==> config.mk <==
export PLATFORM = ihp-sg13g2
export DESIGN_NAME = stream_popr_flat
export DESIGN_NICKNAME = d
export VERILOG_FILES = /design/src/rtl/stream_popr_if.sv /design/src/rtl/stream_popr.sv /design/src/flat_wrapper.sv
export SDC_FILE = /design/constraint.sdc
export NUM_CORES = 1
export LEC_CHECK = 0
export BUFFER_PORTS_ARGS = -buffer_cell sg13g2_buf_2
export CAP_MARGIN = 20
export CELL_PAD_IN_SITES_DETAIL_PLACEMENT = 0
export CELL_PAD_IN_SITES_GLOBAL_PLACEMENT = 2
export CORE_MARGIN = 18
export CORE_UTILIZATION = 33
export DETAILED_ROUTE_END_ITERATION = 16
export GPL_TIMING_DRIVEN = 0
export PLACE_DENSITY = 0.89
export SYNTH_ARGS = -nofsm -noshare
export SYNTH_HDL_FRONTEND = slang
export SYNTH_SLANG_ARGS = --single-unit
==> constraint.sdc <==
create_clock -name clk -period 1.1 [get_ports clk]
set_clock_uncertainty 0.15 [all_clocks]
set_input_delay 0.055 -clock clk [delete_from_list [all_inputs] [get_ports clk]]
set_output_delay 0.055 -clock clk [all_outputs]
set_load 0.02 [all_outputs]
==> src/rtl/stream_popr_if.sv <==
// Handshake and data bundle for stream_popr: start/result handshakes plus input and output streams.
// The slave modport is the popr block itself; the master modport is whatever drives it.
interface stream_popr_if #(
  parameter int N = 8
);
  logic         in_valid;
  logic         in_ready;
  logic         out_valid;
  logic         out_ready;
  logic [N-1:0] dOut;
  logic [N-1:0] sIn;
  logic         sIn_valid;
  logic         sIn_ready;
  logic [N-1:0] sOut;
  logic         sOut_valid;
  logic         sOut_ready;

  modport master (
    output in_valid, out_ready, sIn, sIn_valid, sOut_ready,
    input  in_ready, out_valid, dOut, sIn_ready, sOut, sOut_valid
  );

  modport slave (
    input  in_valid, out_ready, sIn, sIn_valid, sOut_ready,
    output in_ready, out_valid, dOut, sIn_ready, sOut, sOut_valid
  );
endinterface

==> src/rtl/stream_popr.sv <==
// Pops the first element of sIn after each start into dOut and forwards the rest to sOut.
// Define POPR_SKID_EN for a 2-entry tail skid buffer with registered sIn_ready; default is 1 entry.
module stream_popr #(
  parameter int N = 8
) (
  input  logic          clk,
  input  logic          nrst,
  stream_popr_if.slave  bus
);

  typedef enum logic [1:0] {IDLE, HEAD, PASS} state_t;

  state_t       state, state_nx;
  logic         in_ready_q, in_ready_nx;
  logic         out_valid_q, out_valid_nx;
  logic [N-1:0] dout_q, dout_nx;
  logic [N-1:0] sout_q, sout_nx;
  logic         sout_valid_q, sout_valid_nx;
  logic         sin_ready;
  logic         start, accept, pop, push, capture;

`ifdef POPR_SKID_EN
  logic [N-1:0] skid_q, skid_nx;
  logic         skid_valid_q, skid_valid_nx;
  logic         sin_ready_q, sin_ready_nx;

  assign sin_ready = sin_ready_q;
`else
  // Single slot: it can take a new element whenever it is empty or draining this cycle.
  assign sin_ready = (state == HEAD) || ((state == PASS) && (!sout_valid_q || bus.sOut_ready));
`endif

  assign start   = bus.in_valid & in_ready_q;
  assign accept  = bus.sIn_valid & sin_ready;
  assign pop     = sout_valid_q & bus.sOut_ready;
  assign push    = accept && (state == PASS);
  assign capture = accept && (state == HEAD);

  // NOTE: every variable gets its default first so the block stays purely combinational.
  always_comb begin
    state_nx = state;
    case (state)
      IDLE:    if (start)   state_nx = HEAD;
      HEAD:    if (capture) state_nx = PASS;
      PASS:    if (start)   state_nx = HEAD;
      default:              state_nx = IDLE;
    endcase

    out_valid_nx = out_valid_q;
    if (capture)                         out_valid_nx = 1'b1;
    else if (out_valid_q && bus.out_ready) out_valid_nx = 1'b0;
    dout_nx = capture ? bus.sIn : dout_q;

    sout_nx       = sout_q;
    sout_valid_nx = sout_valid_q;
`ifdef POPR_SKID_EN
    skid_nx       = skid_q;
    skid_valid_nx = skid_valid_q;
    // The output register refills from the skid slot first so ordering is preserved.
    if (!sout_valid_q || pop) begin
      if (skid_valid_q) begin
        sout_nx       = skid_q;
        sout_valid_nx = 1'b1;
        skid_valid_nx = push;
        if (push) skid_nx = bus.sIn;
      end else begin
        sout_valid_nx = push;
        if (push) sout_nx = bus.sIn;
      end
    end else if (push) begin
      skid_nx       = bus.sIn;
      skid_valid_nx = 1'b1;
    end
    sin_ready_nx = (state_nx == HEAD) || ((state_nx == PASS) && !skid_valid_nx);
`else
    if (push) begin
      sout_nx       = bus.sIn;
      sout_valid_nx = 1'b1;
    end else if (pop) begin
      sout_valid_nx = 1'b0;
    end
`endif

    // A restart is only offered once the tail is drained and the previous head delivered.
    in_ready_nx = (state_nx == IDLE) ||
                  ((state_nx == PASS) && !sout_valid_nx && !out_valid_nx);
  end

  // NOTE: sequential state uses non-blocking assignments only, so all registers update together.
  always_ff @(posedge clk or negedge nrst) begin
    if (!nrst) begin
      state        <= IDLE;
      in_ready_q   <= 1'b0;
      out_valid_q  <= 1'b0;
      dout_q       <= '0;
      sout_q       <= '0;
      sout_valid_q <= 1'b0;
`ifdef POPR_SKID_EN
      // NOTE: buffered data is cleared too, so no stale element can leak out after reset.
      skid_q       <= '0;
      skid_valid_q <= 1'b0;
      sin_ready_q  <= 1'b0;
`endif
    end else begin
      state        <= state_nx;
      in_ready_q   <= in_ready_nx;
      out_valid_q  <= out_valid_nx;
      dout_q       <= dout_nx;
      sout_q       <= sout_nx;
      sout_valid_q <= sout_valid_nx;
`ifdef POPR_SKID_EN
      skid_q       <= skid_nx;
      skid_valid_q <= skid_valid_nx;
      sin_ready_q  <= sin_ready_nx;
`endif
    end
  end

  assign bus.in_ready   = in_ready_q;
  assign bus.out_valid  = out_valid_q;
  assign bus.dOut       = dout_q;
  assign bus.sIn_ready  = sin_ready;
  assign bus.sOut       = sout_q;
  assign bus.sOut_valid = sout_valid_q;

endmodule

==> src/flat_wrapper.sv <==
// flat-port wrapper written by rule: the top's interface ports become plain ports
module stream_popr_flat 
#(
  parameter int N = 8
)
  (clk, nrst, bus_in_valid, bus_out_ready, bus_sIn, bus_sIn_valid, bus_sOut_ready, bus_in_ready, bus_out_valid, bus_dOut, bus_sIn_ready, bus_sOut, bus_sOut_valid);
  stream_popr_if #(.N(N)) bus_i ();
  input  logic clk;
  input  logic nrst;
  input wire logic [$bits(bus_i.in_valid)-1:0] bus_in_valid;
  input wire logic [$bits(bus_i.out_ready)-1:0] bus_out_ready;
  input wire logic [$bits(bus_i.sIn)-1:0] bus_sIn;
  input wire logic [$bits(bus_i.sIn_valid)-1:0] bus_sIn_valid;
  input wire logic [$bits(bus_i.sOut_ready)-1:0] bus_sOut_ready;
  output wire logic [$bits(bus_i.in_ready)-1:0] bus_in_ready;
  output wire logic [$bits(bus_i.out_valid)-1:0] bus_out_valid;
  output wire logic [$bits(bus_i.dOut)-1:0] bus_dOut;
  output wire logic [$bits(bus_i.sIn_ready)-1:0] bus_sIn_ready;
  output wire logic [$bits(bus_i.sOut)-1:0] bus_sOut;
  output wire logic [$bits(bus_i.sOut_valid)-1:0] bus_sOut_valid;
  assign bus_i.in_valid = bus_in_valid;
  assign bus_i.out_ready = bus_out_ready;
  assign bus_i.sIn = bus_sIn;
  assign bus_i.sIn_valid = bus_sIn_valid;
  assign bus_i.sOut_ready = bus_sOut_ready;
  assign bus_in_ready = bus_i.in_ready;
  assign bus_out_valid = bus_i.out_valid;
  assign bus_dOut = bus_i.dOut;
  assign bus_sIn_ready = bus_i.sIn_ready;
  assign bus_sOut = bus_i.sOut;
  assign bus_sOut_valid = bus_i.sOut_valid;
  stream_popr #(.N(N)) u_core (.clk(clk), .nrst(nrst), .bus(bus_i));
endmodule
# --- After elaboration in Yosys (flattened, before gate mapping) ---
# Cells that the tools add are included.
word_totals:
  word_cells: 34
  regBits: 21
  output_inout_bits: 20
  input_bits: 14
op_classes:
  bitwise_logic: 3
  n_reduce_logical: 15
  eq_ne: 3
  muxes: 7
ops:
  columns: ["op", "count"]
  rows:
  - ["logical AND 1 bit", 6]
  - ["== test 2 bit, second input constant", 2]
  - ["logical NOT 2 bit", 2]
  - ["two-way mux 1 bit", 4]
  - ["two-way mux 2 bit", 2]
  - ["one-hot mux 2 bit (2 select lines)", 1]
  - ["bitwise AND 1 bit", 3]
  - ["logical NOT 1 bit", 3]
  - ["logical OR 1 bit", 3]
  - ["== test 2 x 1 -> 1 bit, second input constant", 1]
  - ["OR reduction 2 bit", 1]

# --- Logic depth before layout (Yosys ltp) ---
# Gate-level depths: netlist of the first run.
logic_depth:
  word_depth: 12
  mapped_depth: 4
  mapped_depth_nobuf: 3

# --- Worst setup path after synthesis of the first run ---
# No wires, ideal clock.
synth_timing:
  kind: "register to register"
  startpoint: "register u_core.state[0]"
  endpoint: "register u_core.sout_q[0] (netlist: u_core.bus.sOut[0])"
  path_buffers: 1
  slack_ns: 0.174
  t_arrival_ns: 0.654
  setup_ns: 0.122
  stages_incl_launch_ff: 5
  cell_sequence: "dfrbpq_1 > nand3b_1 > nor2b_2 > buf_8 > mux2_1"
synth_between:
  elab_chain_cells: 5
synth_lines:
  columns: ["item", "line", "text"]
  rows:
  - ["start, declared", "stream_popr.sv:13", "state_t state, state_nx;"]
  - ["start signal, assigned", "stream_popr.sv:105", "state <= state_nx;"]
  - ["== test 2 bit", "stream_popr.sv:30, stream_popr.sv:36", null]
  - ["logical AND 1 bit", "stream_popr.sv:30", "assign sin_ready = (state == HEAD) || ((state == PASS) && (!sout_valid_q || bus.sOut_ready));"]
  - ["logical OR 1 bit", "stream_popr.sv:30", null]
  - ["bitwise AND 1 bit", "stream_popr.sv:34", "assign accept = bus.sIn_valid & sin_ready;"]
  - ["logical AND 1 bit (*)", "stream_popr.sv:36", "assign push = accept && (state == PASS);"]
  - ["end signal, assigned", "stream_popr.sv:109", "sout_q <= sout_nx;"]
  - ["end, declared", "stream_popr.sv:17", "logic [N-1:0] sout_q, sout_nx;"]
# Every way passes the cells marked *; elsewhere a longest branch is shown, timed or not.
# A chain may end at the register's enable or synchronous reset.

# --- Worst setup path in the final report of the first run ---
layout_timing:
  startpoint: "input bus_sIn_valid"
  endpoint: "register u_core.sout_q[3] (netlist: u_core.bus.sOut[3])"
layout_between:
  elab_chain_cells: 2
layout_lines:
  columns: ["item", "line", "text"]
  rows:
  - ["start, declared", "flat_wrapper.sv:13", "input wire logic [$bits(bus_i.sIn_valid)-1:0] bus_sIn_valid;"]
  - ["bitwise AND 1 bit", "stream_popr.sv:34", null]
  - ["logical AND 1 bit", "stream_popr.sv:36", null]
# Every way passes these cells.

==> insert_results.sql, run 1 <==
INSERT INTO impl_metrics (metric_group, metric, value, unit) VALUES
('detailed_routing', 'detail_route.wl_per_cell', '25.0', 'um'),
('placed_design', 'port_buffers', '33', ''),
('status', 'status', 'finished, final reports clean', ''),
('detailed_routing', 'num_vias', '635', ''),
('worst_hold_path', 'hold_end', 'u_core.bus.out_valid$_DFF_PN0_', ''),
('cells_and_area', 'layout.cells.most_common_list', 'sg13g2_buf_2, sg13g2_dfrbpq_1, sg13g2_mux2_1', ''),
('worst_setup_path', 'cp-startpoint', 'bus_sIn_valid', ''),
('worst_setup_path', 'critical_path.startpoint_type', 'input port', ''),
('cts', 'clk-insertion-delay-late', '200', 'ps'),
('worst_setup_path', 'reg2reg_slack', '120', 'ps'),
('sta', 'setup-violations-final', '0', ''),
('cts', 'path_clk_slew', '60', 'ps'),
('synthesis', 'synthDominantCellAreaShare', '66.9', '%'),
('floorplan', 'core', '4350', 'um^2'),
('cts', 'cts_tree', 'built', ''),
('cells_and_area', 'layout-area-overhead-vs-synth', '40.3', '%'),
('sta', 'pin_slew_with_the_least_headroom_to_its_limit', '232', 'ps'),
('worst_setup_path', 'r2r-end', 'u_core.bus.sOut[3]$_DFFE_PN0P_', ''),
('cells_and_area', 'fill_cells', '250', ''),
('synthesis', 'postSynthNetCount', '73', ''),
('synthesis', 'ys.warnings.count', '1', ''),
('detailed_routing', 'totalWireLength', '2.95', 'mm'),
('synthesis', 'post_synth_instance_area', '1540', 'um^2'),
('floorplan', 'tapCellCount', '0', ''),
('cells_and_area', 'layout.cell_area.non_filler', '2160', 'um^2'),
('synthesis', 'postSynthCellCount', '59', ''),
('synthesis', 'synth.top_cells.by_area', 'sg13g2_dfrbpq_1, sg13g2_mux2_1, sg13g2_nand2_1', ''),
('worst_hold_path', 'worst_hold_startpoint', 'u_core.bus.out_valid$_DFF_PN0_', ''),
('worst_setup_path', 'worstSetupEndpointType', 'register', ''),
('worst_hold_path', 'worstHoldPathType', 'reg -> reg', ''),
('synthesis', 'synth-seq-area-share', '66.9', '%'),
('global_routing', 'number_of_global_route_vias_before_repair', '713', ''),
('power_and_ir_drop', 'net-switching-power', '766', 'uW'),
('sta', 'maxSlewViolCount', '0', ''),
('cts', 'cts_max_path_buffers', '2', ''),
('power_and_ir_drop', 'power-per-cell-area', '1350', 'nW/um^2'),
('floorplan', 'die_area', '10900', 'um^2'),
('job', 'drv.max_cap_violation_count', '0', ''),
('worst_setup_path', 'worst-path-max-fanout', '8', ''),
('synthesis', 'yosys.cell_types.count', '13', ''),
('cts', 'clock_sink_count', '21', ''),
('placed_design', 'place_congestion', '0.490', ''),
('floorplan', 'chip_width', '104', 'um'),
('power_and_ir_drop', 'max-vdd-ir-drop', '5.62', 'mV'),
('power_and_ir_drop', 'share_seq_of_total_power', '57.7', '%'),
('detailed_routing', 'drt-pass1-iter-count', '4', ''),
('floorplan', 'site_rows', '17', ''),
('sta', 'setup_repair_after_global_routing_missed_its_margin', 'false', ''),
('sta', 'max_clock_freq', '974', 'MHz'),
('synthesis', 'avgSynthCellArea', '26.0', 'um^2'),
('cts', 'cts_post_setup_buffers_inserted', '0', ''),
('worst_setup_path', 'timing.rr.start', 'u_core.state[0]$_DFF_PN0_', ''),
('worst_setup_path', 'crit_arrival', '960', 'ps'),
('global_routing', 'grt_overflow', '0', ''),
('global_routing', 'grt_start_max_net_pins', '9', ''),
('worst_setup_path', 'worstSetupPathType', 'in -> reg', ''),
('cells_and_area', 'fin_nets', '131', ''),
('worst_setup_path', 'reg2reg_depth', '4', ''),
('cells_and_area', 'mostFrequentLayoutCell', 'sg13g2_buf_2', ''),
('floorplan', 'floorplan.die.height', '104', 'um'),
('cells_and_area', 'antenna_cell_count', '0', ''),
('floorplan', 'start_util', '35.3', '%'),
('sta', 'fanout_violations', '0', ''),
('power_and_ir_drop', 'combinationalPowerShare', '33.3', '%'),
('sta', 'final.min_clock_period', '1030', 'ps'),
('global_routing', 'total_routing_usage_reported_by_global_routing', '4.06', '%'),
('power_and_ir_drop', 'power.static_leakage', '0.152', 'uW'),
('sta', 'period_share', '93.3', '%'),
('synthesis', 'synth.ff_latch_count', '21', ''),
('power_and_ir_drop', 'clock_power_share', '9.0', '%'),
('worst_setup_path', 'worst_path_required', '1040', 'ps');
## worst max-delay path by stage
stage | to | depth (start not counted)
after floorplan | u_core.bus.sOut[0]$_DFFE_PN0P_ | 4
after global placement | u_core.bus.sOut[1]$_DFFE_PN0P_ | 4
after detailed placement | u_core.bus.dOut[1]$_DFFE_PN0P_ | 4
after CTS | u_core.bus.dOut[6]$_DFFE_PN0P_ | 6
after global routing | bus_sIn_ready | 4
final | u_core.bus.sOut[3]$_DFFE_PN0P_ | 6
## power groups by stage
stage	clock (uW)	sequential [uW]	combinational [uW]
5_1_grt	295	1720	1050
3_3_place_gp	0	1690	934
4_1_cts	268	1690	990
6_report	262	1680	974
3_5_place_dp	0	1700	953
2_1_floorplan	0	1870	382
## flip-flops by register name, indices dropped and copies added (netlist names)
signal                 cells
u_core.bus.sOut_valid      1
u_core.bus.out_valid       1
u_core.bus.sOut            8
u_core.bus.dOut            8
u_core.state               2
u_core.bus.in_ready        1
## worst max-delay path, stage by stage
cell                  delay, ps
sg13g2_dlygate4sd3_1        340
sg13g2_buf_2                 90
sg13g2_nand3b_1             130
sg13g2_nor2b_2               80
sg13g2_buf_8                100
sg13g2_mux2_1               160
## per-stage QoR
| stage | total power [uW] | setup TNS (ps) | cells | utilization, % | worst slack [ps] |
|---|---|---|---|---|---|
| final | 2920 | 0 | 118 | 49.6 | 73.5 |
| after global placement | 2620 | 0 | 92 | 42.2 | 117 |
| after detailed placement | 2650 | -128 | 97 | 43.1 | -24.6 |
| after global routing | 3070 | 0 | 118 | 49.6 | 8.49 |
| after floorplan | 2250 | 0 | 59 | - | 174 |
| after CTS | 2950 | 0 | 118 | 49.4 | 37.3 |
## Yosys cell counts, drive strengths merged
cell type   n
nand3b      3
nand2       8
mux2       16
nor2        1
o21ai       2
nand2b      3
buf         2
a21oi       1
nor2b       2
dfrbpq     21
## per-layer routing
layer   global-route usage [%]  vias to the layer above  wire length [um]
Metal5                       0                        -                 0
Metal2                    9.46                      300              1480
Metal1                       -                      333                 -
Metal3                    7.07                        2              1460
Metal4                       0                        0                 5
## kinds of logic (layout without fill, tap and decap cells)
| family | Yosys count | in the layout | share of synthesized area [%] |
|---|---|---|---|
| flops | 21 | 21 | 66.9 |
| simple gates | 17 | 17 | 10.3 |
| mux | 16 | 16 | 18.9 |
| compound gates | 3 | 3 | 1.77 |
| buf+inv | 2 | 61 | 2.13 |
## layout make-up
type / instances / area, um^2 / area share, %
Timing Repair Buffer: 51 / 555 / 25.8
Clock buffer: 5 / 45.4 / 2.10
Sequential cell: 21 / 1030 / 47.8
Buffer: 2 / 32.7 / 1.52
Multi-Input combinational cell: 36 / 475 / 22.1
Clock inverter: 3 / 16.3 / 0.758
## repair_timing
item,in CTS,in global routing
endpoints found under the hold margin,22,0
endpoints found under the setup margin,6,6
pin swaps,0,0
hold buffers,13,0
gates resized for setup,1,2
Note: power is estimated with default switching activity, not from simulation.
==> inputs of run 2 (changes only) <==
- CTS_BUF_LIST: default -> sg13g2_buf_16
- GPL_TIMING_DRIVEN: 0 -> default
- clock period: 1.1 -> 0.98 ns (I/O delays scaled with it)
==> insert_results.sql, run 2 (synthesized netlist as in run 1, its figures left out) <==
INSERT INTO impl_metrics (metric_group, metric, value, unit) VALUES
('cells_and_area', 'mostFrequentLayoutCell', 'sg13g2_buf_2', ''),
('status', 'status', 'finished, violations left', ''),
('sta', 'setup-violations-final', '0', ''),
('global_routing', 'grt.metal2_usage', '9.28', '%'),
('detailed_routing', 'vias_per_cell', '5.25', ''),
('cts', 'path_clk_slew', '20', 'ps'),
('cts', 'clock_sink_count', '21', ''),
('worst_setup_path', 'reg2reg_depth', '3', ''),
('status', 'violations', 'negative hold slack', ''),
('global_routing', 'layer_carrying_the_most_global_route_usage', 'Metal2', ''),
('cells_and_area', 'layout.cell_area.non_filler', '2330', 'um^2'),
('global_routing', 'global_route_wire_length_before_repair', '4.53', 'mm'),
('worst_setup_path', 'critical_path.startpoint_type', 'register', ''),
('power_and_ir_drop', 'max-vdd-ir-drop', '5.90', 'mV'),
('placed_design', 'place_congestion', '0.489', ''),
('worst_setup_path', 'reg2reg_slack', '30', 'ps'),
('sta', 'hold_viol', '1', ''),
('global_routing', 'number_of_global_route_vias_before_repair', '702', ''),
('worst_setup_path', 'worst_path_required', '850', 'ps'),
('worst_hold_path', 'worstHoldPathType', 'in -> reg', ''),
('sta', 'setup_total_negative_slack', '0', 'ps'),
('power_and_ir_drop', 'swShare', '23.5', '%'),
('cts', 'root_buffer', 'sg13g2_buf_16', ''),
('sta', 'fanout_violations', '0', ''),
('sta', 'period_share', '96.8', '%'),
('worst_setup_path', 'cp-startpoint', 'u_core.bus.sOut_valid$_DFF_PN0_', ''),
('worst_setup_path', 'timing.rr.start', 'u_core.bus.sOut_valid$_DFF_PN0_', ''),
('cts', 'htree_num_levels', '2', ''),
('cts', 'tritoncts.num_buffers', '5', ''),
('power_and_ir_drop', 'share_seq_of_total_power', '46.9', '%'),
('floorplan', 'tapCellCount', '0', ''),
('sta', 'pin_slew_with_the_least_headroom_to_its_limit', '116', 'ps'),
('global_routing', 'grt_overflow', '0', ''),
('cells_and_area', 'layout-area-overhead-vs-synth', '51.5', '%'),
('global_routing', 'total_routing_usage_reported_by_global_routing', '4.00', '%'),
('detailed_routing', 'ant_nets', '0', ''),
('detailed_routing', 'totalWireLength', '2.93', 'mm'),
('floorplan', 'top_level_ports', '34', ''),
('cells_and_area', 'fin_nets', '131', ''),
('sta', 'maxSlewViolCount', '0', ''),
('placed_design', 'post_dp_cell_area', '1870', 'um^2'),
('worst_setup_path', 'crit_path_end', 'u_core.bus.sOut_valid$_DFF_PN0_', ''),
('power_and_ir_drop', 'clock_power_share', '25.3', '%'),
('sta', 'slew-limit-headroom', '95.4', '%'),
('detailed_routing', 'detail_route.wl_per_cell', '24.8', 'um'),
('detailed_routing', 'first_iter_violations', '22', ''),
('cts', 'cts_tree', 'built', ''),
('detailed_routing', 'num_vias', '620', ''),
('worst_setup_path', 'r2r-end', 'u_core.bus.sOut_valid$_DFF_PN0_', ''),
('detailed_routing', 'number_of_remaining_drc_errors', '0', ''),
('power_and_ir_drop', 'intPower', '3080', 'uW'),
('job', 'drv.max_cap_violation_count', '0', ''),
('placed_design', 'dp.cells', '96', ''),
('cells_and_area', 'final_cell_count_no_fill', '118', ''),
('global_routing', 'groute.layer.metal4.usage', '0', '%'),
('floorplan', 'site_rows', '17', ''),
('detailed_routing', 'drt-pass1-iter-count', '4', ''),
('power_and_ir_drop', 'power.static_leakage', '0.148', 'uW'),
('global_routing', 'grt.metal3_usage', '6.97', '%'),
('global_routing', 'antenna_violations_before_repair', '0', ''),
('cells_and_area', 'antenna_cell_count', '0', ''),
('global_routing', 'grt_start_max_net_pins', '9', ''),
('floorplan', 'core', '4350', 'um^2'),
('floorplan', 'chip_width', '104', 'um'),
('power_and_ir_drop', 'net-switching-power', '949', 'uW'),
('power_and_ir_drop', 'fin_total_pwr', '4030', 'uW'),
('placed_design', 'port_buffers', '33', ''),
('cells_and_area', 'layout.cells.most_common_list', 'sg13g2_buf_2, sg13g2_dfrbpq_1, sg13g2_mux2_1', ''),
('floorplan', 'floorplan.die.height', '104', 'um'),
('floorplan', 'die_area', '10900', 'um^2'),
('worst_setup_path', 'crit_arrival', '820', 'ps'),
('worst_setup_path', 'worstSetupPathType', 'reg -> reg', ''),
('power_and_ir_drop', 'combinationalPowerShare', '27.8', '%'),
('sta', 'max_clock_freq', '1050', 'MHz'),
('sta', 'worst_hold_slack', '-6.82', 'ps'),
('sta', 'final.min_clock_period', '948', 'ps'),
('worst_setup_path', 'worstSetupEndpointType', 'register', ''),
('cells_and_area', 'layout_cell_share_with_drive_strength_beyond_1', '39.0', '%'),
('placed_design', 'hpwlAfterDp', '2.18', 'mm'),
('worst_setup_path', 'worst-path-max-fanout', '3', ''),
('power_and_ir_drop', 'power-per-cell-area', '1730', 'nW/um^2'),
('floorplan', 'start_util', '35.3', '%'),
('cts', 'clk-insertion-delay-late', '130', 'ps'),
('cts', 'cts_max_path_buffers', '2', '');
-- run 2: changes by cell type in the layout (fill, tap and decap cells not counted), sizes merged --
| cell | delta |
|---|---|
| buf | +1 |
| dlygate4sd3 | -1 |
-- run 2: layout make-up --
type | instances | area (um^2)
clock inverters | 3 | 16.3
repair buffers | 53 | 575
flip-flops and latches | 21 | 1030
multi-input cells | 36 | 479
fillers | 234 | 2020
clock buffers | 5 | 227
-- run 2: worst min-delay path by stage --
| stage | startpoint | end | cells after the start |
|---|---|---|---|
| 3_5_place_dp | bus_sIn[3] | u_core.bus.sOut[3]$_DFFE_PN0P_ | 2 |
| 6_report | bus_sIn_valid | u_core.state[0]$_DFF_PN0_ | 4 |
| 3_3_place_gp | bus_sIn[4] | u_core.bus.sOut[4]$_DFFE_PN0P_ | 2 |
| 2_1_floorplan | nrst | u_core.bus.dOut[0]$_DFFE_PN0P_ | 0 |
| 4_1_cts | bus_sIn_valid | u_core.state[0]$_DFF_PN0_ | 4 |
| 5_1_grt | bus_sIn_valid | u_core.bus.in_ready$_DFF_PN0_ | 3 |
-- run 2: metal layers --
layer,routed length [um],vias to the layer above
Metal5,0,-
Metal4,18,0
Metal2,1490,278
Metal3,1420,6
Metal1,-,336
-- run 2: critical path, stage by stage (launching register included) --
cell	delay, ps
sg13g2_dfrbpq_1	190
sg13g2_nand2b_2	70
sg13g2_dlygate4sd3_1	390
sg13g2_nand2_1	30
-- run 2: metrics by stage --
stage / setup WS [ps] / utilization [%]
floorplan: 53.9 / -
CTS: 7.40 / 53.1
global route: -12.8 / 53.5
finish: 31.6 / 53.5
detailed placement: 26.3 / 43.0
global placement: 72.4 / 43.0
-- run 2: repair_timing --
item                                    in CTS  in global routing
gates resized for setup                      0                  2
hold endpoints to repair                    24                  0
hold buffers                                12                  0
endpoints found under the setup margin       0                 10
setup buffers                                0                  2
-- run 2: power by group through the flow --
stage	clock network [uW]	logic, uW	registers [uW]
3_3_place_gp	0	1060	1890
3_5_place_dp	0	1080	1900
4_1_cts	1040	1120	1890
2_1_floorplan	0	428	2100
5_1_grt	1070	1220	1930
6_report	1020	1120	1890
==> inputs of run 3 (changes only) <==
- ABC_CLOCK_PERIOD_IN_PS: default -> 1200
- BUFFER_PORTS_ARGS: -buffer_cell sg13g2_buf_2 -> -buffer_cell sg13g2_buf_1
- CORE_UTILIZATION: 33 -> 36
- PLACE_DENSITY: 0.89 -> 0.95
- clock period: 0.98 -> 1.2 ns (I/O delays scaled with it)
==> insert_results.sql, run 3 (synthesized netlist as in run 1, its figures left out) <==
INSERT INTO impl_metrics (metric_group, metric, value, unit) VALUES
('placed_design', 'post-place-ws', '86.1', 'ps'),
('cells_and_area', 'layout-area-overhead-vs-synth', '44.4', '%'),
('sta', 'setup_total_negative_slack', '0', 'ps'),
('power_and_ir_drop', 'net-switching-power', '768', 'uW'),
('sta', 'hold_viol', '0', ''),
('power_and_ir_drop', 'power-per-cell-area', '1440', 'nW/um^2'),
('detailed_routing', 'first_iter_violations', '27', ''),
('global_routing', 'global_route_wire_length_before_repair', '4.70', 'mm'),
('cells_and_area', 'fin_nets', '127', ''),
('global_routing', 'antenna_violations_before_repair', '0', ''),
('worst_setup_path', 'worstSetupEndpointType', 'register', ''),
('floorplan', 'site_rows', '17', ''),
('cts', 'htree_num_levels', '2', ''),
('power_and_ir_drop', 'share_seq_of_total_power', '48.5', '%'),
('sta', 'maxSlewViolCount', '0', ''),
('cts', 'tritoncts.num_buffers', '5', ''),
('sta', 'setup_repair_after_global_routing_missed_its_margin', 'false', ''),
('power_and_ir_drop', 'swShare', '24.1', '%'),
('floorplan', 'tapCellCount', '0', ''),
('placed_design', 'port_buffers', '33', ''),
('cts', 'clk-insertion-delay-late', '130', 'ps'),
('floorplan', 'floorplan.die.height', '101', 'um'),
('sta', 'slew-limit-headroom', '91.2', '%'),
('global_routing', 'grt_overflow', '0', ''),
('worst_setup_path', 'worst_path_required', '1060', 'ps'),
('sta', 'fanout_violations', '0', ''),
('floorplan', 'start_util', '36.9', '%'),
('floorplan', 'core', '4160', 'um^2'),
('global_routing', 'total_routing_usage_reported_by_global_routing', '4.36', '%'),
('sta', 'final.min_clock_period', '1080', 'ps'),
('cells_and_area', 'layout_cell_share_with_drive_strength_beyond_1', '7.02', '%'),
('worst_hold_path', 'worstHoldPathType', 'in -> reg', ''),
('power_and_ir_drop', 'max-vdd-ir-drop', '3.29', 'mV'),
('power_and_ir_drop', 'combinationalPowerShare', '25.1', '%'),
('detailed_routing', 'vias_per_cell', '5.32', ''),
('cells_and_area', 'mostFrequentLayoutCell', 'sg13g2_buf_1', ''),
('cts', 'clock_sink_count', '21', ''),
('sta', 'period_share', '90.1', '%'),
('detailed_routing', 'drt-pass1-iter-count', '2', ''),
('sta', 'setup-violations-final', '0', ''),
('worst_setup_path', 'crit_arrival', '940', 'ps'),
('placed_design', 'dp.cells', '94', ''),
('floorplan', 'chip_width', '101', 'um'),
('detailed_routing', 'drt-metal2-wl', '1.53', 'mm'),
('floorplan', 'top_level_ports', '34', ''),
('sta', 'layout_setup_ws', '119', 'ps'),
('worst_setup_path', 'worst-path-max-fanout', '8', ''),
('power_and_ir_drop', 'fin_total_pwr', '3190', 'uW'),
('detailed_routing', 'num_vias', '606', ''),
('detailed_routing', 'number_of_remaining_drc_errors', '0', ''),
('worst_setup_path', 'critical_path.startpoint_type', 'input port', ''),
('cells_and_area', 'layout.cells.most_common_list', 'sg13g2_buf_1, sg13g2_dfrbpq_1, sg13g2_mux2_1', ''),
('sta', 'pin_slew_with_the_least_headroom_to_its_limit', '221', 'ps'),
('power_and_ir_drop', 'intPower', '2420', 'uW'),
('cells_and_area', 'final_cell_count_no_fill', '114', ''),
('cells_and_area', 'antenna_cell_count', '0', ''),
('cts', 'path_clk_slew', '20', 'ps'),
('cts', 'resized_gates_after_cts', '0', ''),
('job', 'drv.max_cap_violation_count', '0', ''),
('status', 'status', 'finished, final reports clean', ''),
('power_and_ir_drop', 'clock_power_share', '26.3', '%'),
('floorplan', 'die_area', '10300', 'um^2'),
('sta', 'max_clock_freq', '925', 'MHz'),
('cts', 'root_buffer', 'sg13g2_buf_16', ''),
('detailed_routing', 'wl_metal4', '0', 'um'),
('global_routing', 'grt_start_max_net_pins', '9', ''),
('placed_design', 'place_congestion', '0.530', ''),
('detailed_routing', 'totalWireLength', '2.96', 'mm'),
('power_and_ir_drop', 'power.static_leakage', '0.141', 'uW'),
('cts', 'cts_max_path_buffers', '2', ''),
('detailed_routing', 'detail_route.wl_per_cell', '25.9', 'um'),
('worst_setup_path', 'worstSetupPathType', 'in -> reg', ''),
('detailed_routing', 'ant_nets', '0', ''),
('detailed_routing', 'metal3RoutedLength', '1.43', 'mm'),
('global_routing', 'number_of_global_route_vias_before_repair', '706', ''),
('cells_and_area', 'fill_cells', '221', ''),
('placed_design', 'hpwlAfterDp', '2.20', 'mm'),
('cts', 'cts_tree', 'built', '');
-- run 3: changes by cell type in the layout (fill, tap and decap cells not counted) --
cell                  previous run  this run
sg13g2_dfrbpq_1                 20        21
sg13g2_dfrbpq_2                  1         0
sg13g2_nor2b_1                   0         1
sg13g2_buf_2                    36         0
sg13g2_dlygate4sd3_1            12        11
sg13g2_buf_1                     4        37
sg13g2_nor2b_2                   2         1
-- run 3: final cells by class --
| type | count | area (um^2) | area share (%) |
|---|---|---|---|
| timing repair buffer | 49 | 472 | 21.3 |
| multi-input combinational | 36 | 475 | 21.4 |
| clock inverter | 3 | 16.3 | 0.736 |
| clock buffer | 5 | 227 | 10.2 |
| sequential | 21 | 1030 | 46.4 |
-- run 3: worst paths after layout --
path                                                 from                        endpoint  slack (ps)  cells past startpoint
setup / recovery                           bus_sOut_ready  u_core.bus.sOut[4]$_DFFE_PN0P_         120                      6
hold / removal                              bus_sIn_valid       u_core.state[0]$_DFF_PN0_          50                      4
setup reg to reg                u_core.state[0]$_DFF_PN0_  u_core.bus.sOut[4]$_DFFE_PN0P_         180                      4
hold reg to reg            u_core.bus.out_valid$_DFF_PN0_  u_core.bus.out_valid$_DFF_PN0_         160                      2
max in group asynchronous                            nrst       u_core.state[0]$_DFF_PN0_         540                      2
min in group asynchronous                            nrst  u_core.bus.dOut[2]$_DFFE_PN0P_          70                      1
-- run 3: routing by layer --
metal   GRT usage (%)  part of all wire (%)  up-vias
Metal5              0                     0        -
Metal4              0                     0        0
Metal3           7.02                    48        0
Metal2           11.0                    52      274
Metal1              -                     -      332
-- run 3: what timing repair did --
item / CTS / global route
hold buffers: 11 / 0
setup buffers: 0 / 1
hold endpoints to repair: 19 / 0
endpoints found under the setup margin: 0 / 8
-- run 3: worst max-delay path, stage by stage --
cell and delay, ps:
sg13g2_dlygate4sd3_1 350, sg13g2_buf_1 60, sg13g2_nand2b_2 90, sg13g2_nor2b_2 120, sg13g2_buf_8 100, sg13g2_mux2_1 160
-- run 3: stage by stage --
step | cell area (um^2) | util [%] | hold WS (ps)
3_3_place_gp | 1770 | 42.6 | 117
5_1_grt | 2220 | 53.3 | 55.9
6_report | 2220 | 53.3 | 47.2
2_1_floorplan | 1540 | - | 7.01
4_1_cts | 2200 | 52.7 | 36.8
3_5_place_dp | 1770 | 42.6 | 116
-- run 3: power groups by stage --
| stage | combinational (uW) | sequential [uW] | clock (uW) |
|---|---|---|---|
| 6_report | 802 | 1550 | 839 |
| 5_1_grt | 875 | 1580 | 877 |
| 4_1_cts | 800 | 1550 | 848 |
| 3_5_place_dp | 774 | 1560 | 0 |
| 3_3_place_gp | 761 | 1550 | 0 |
| 2_1_floorplan | 350 | 1710 | 0 |
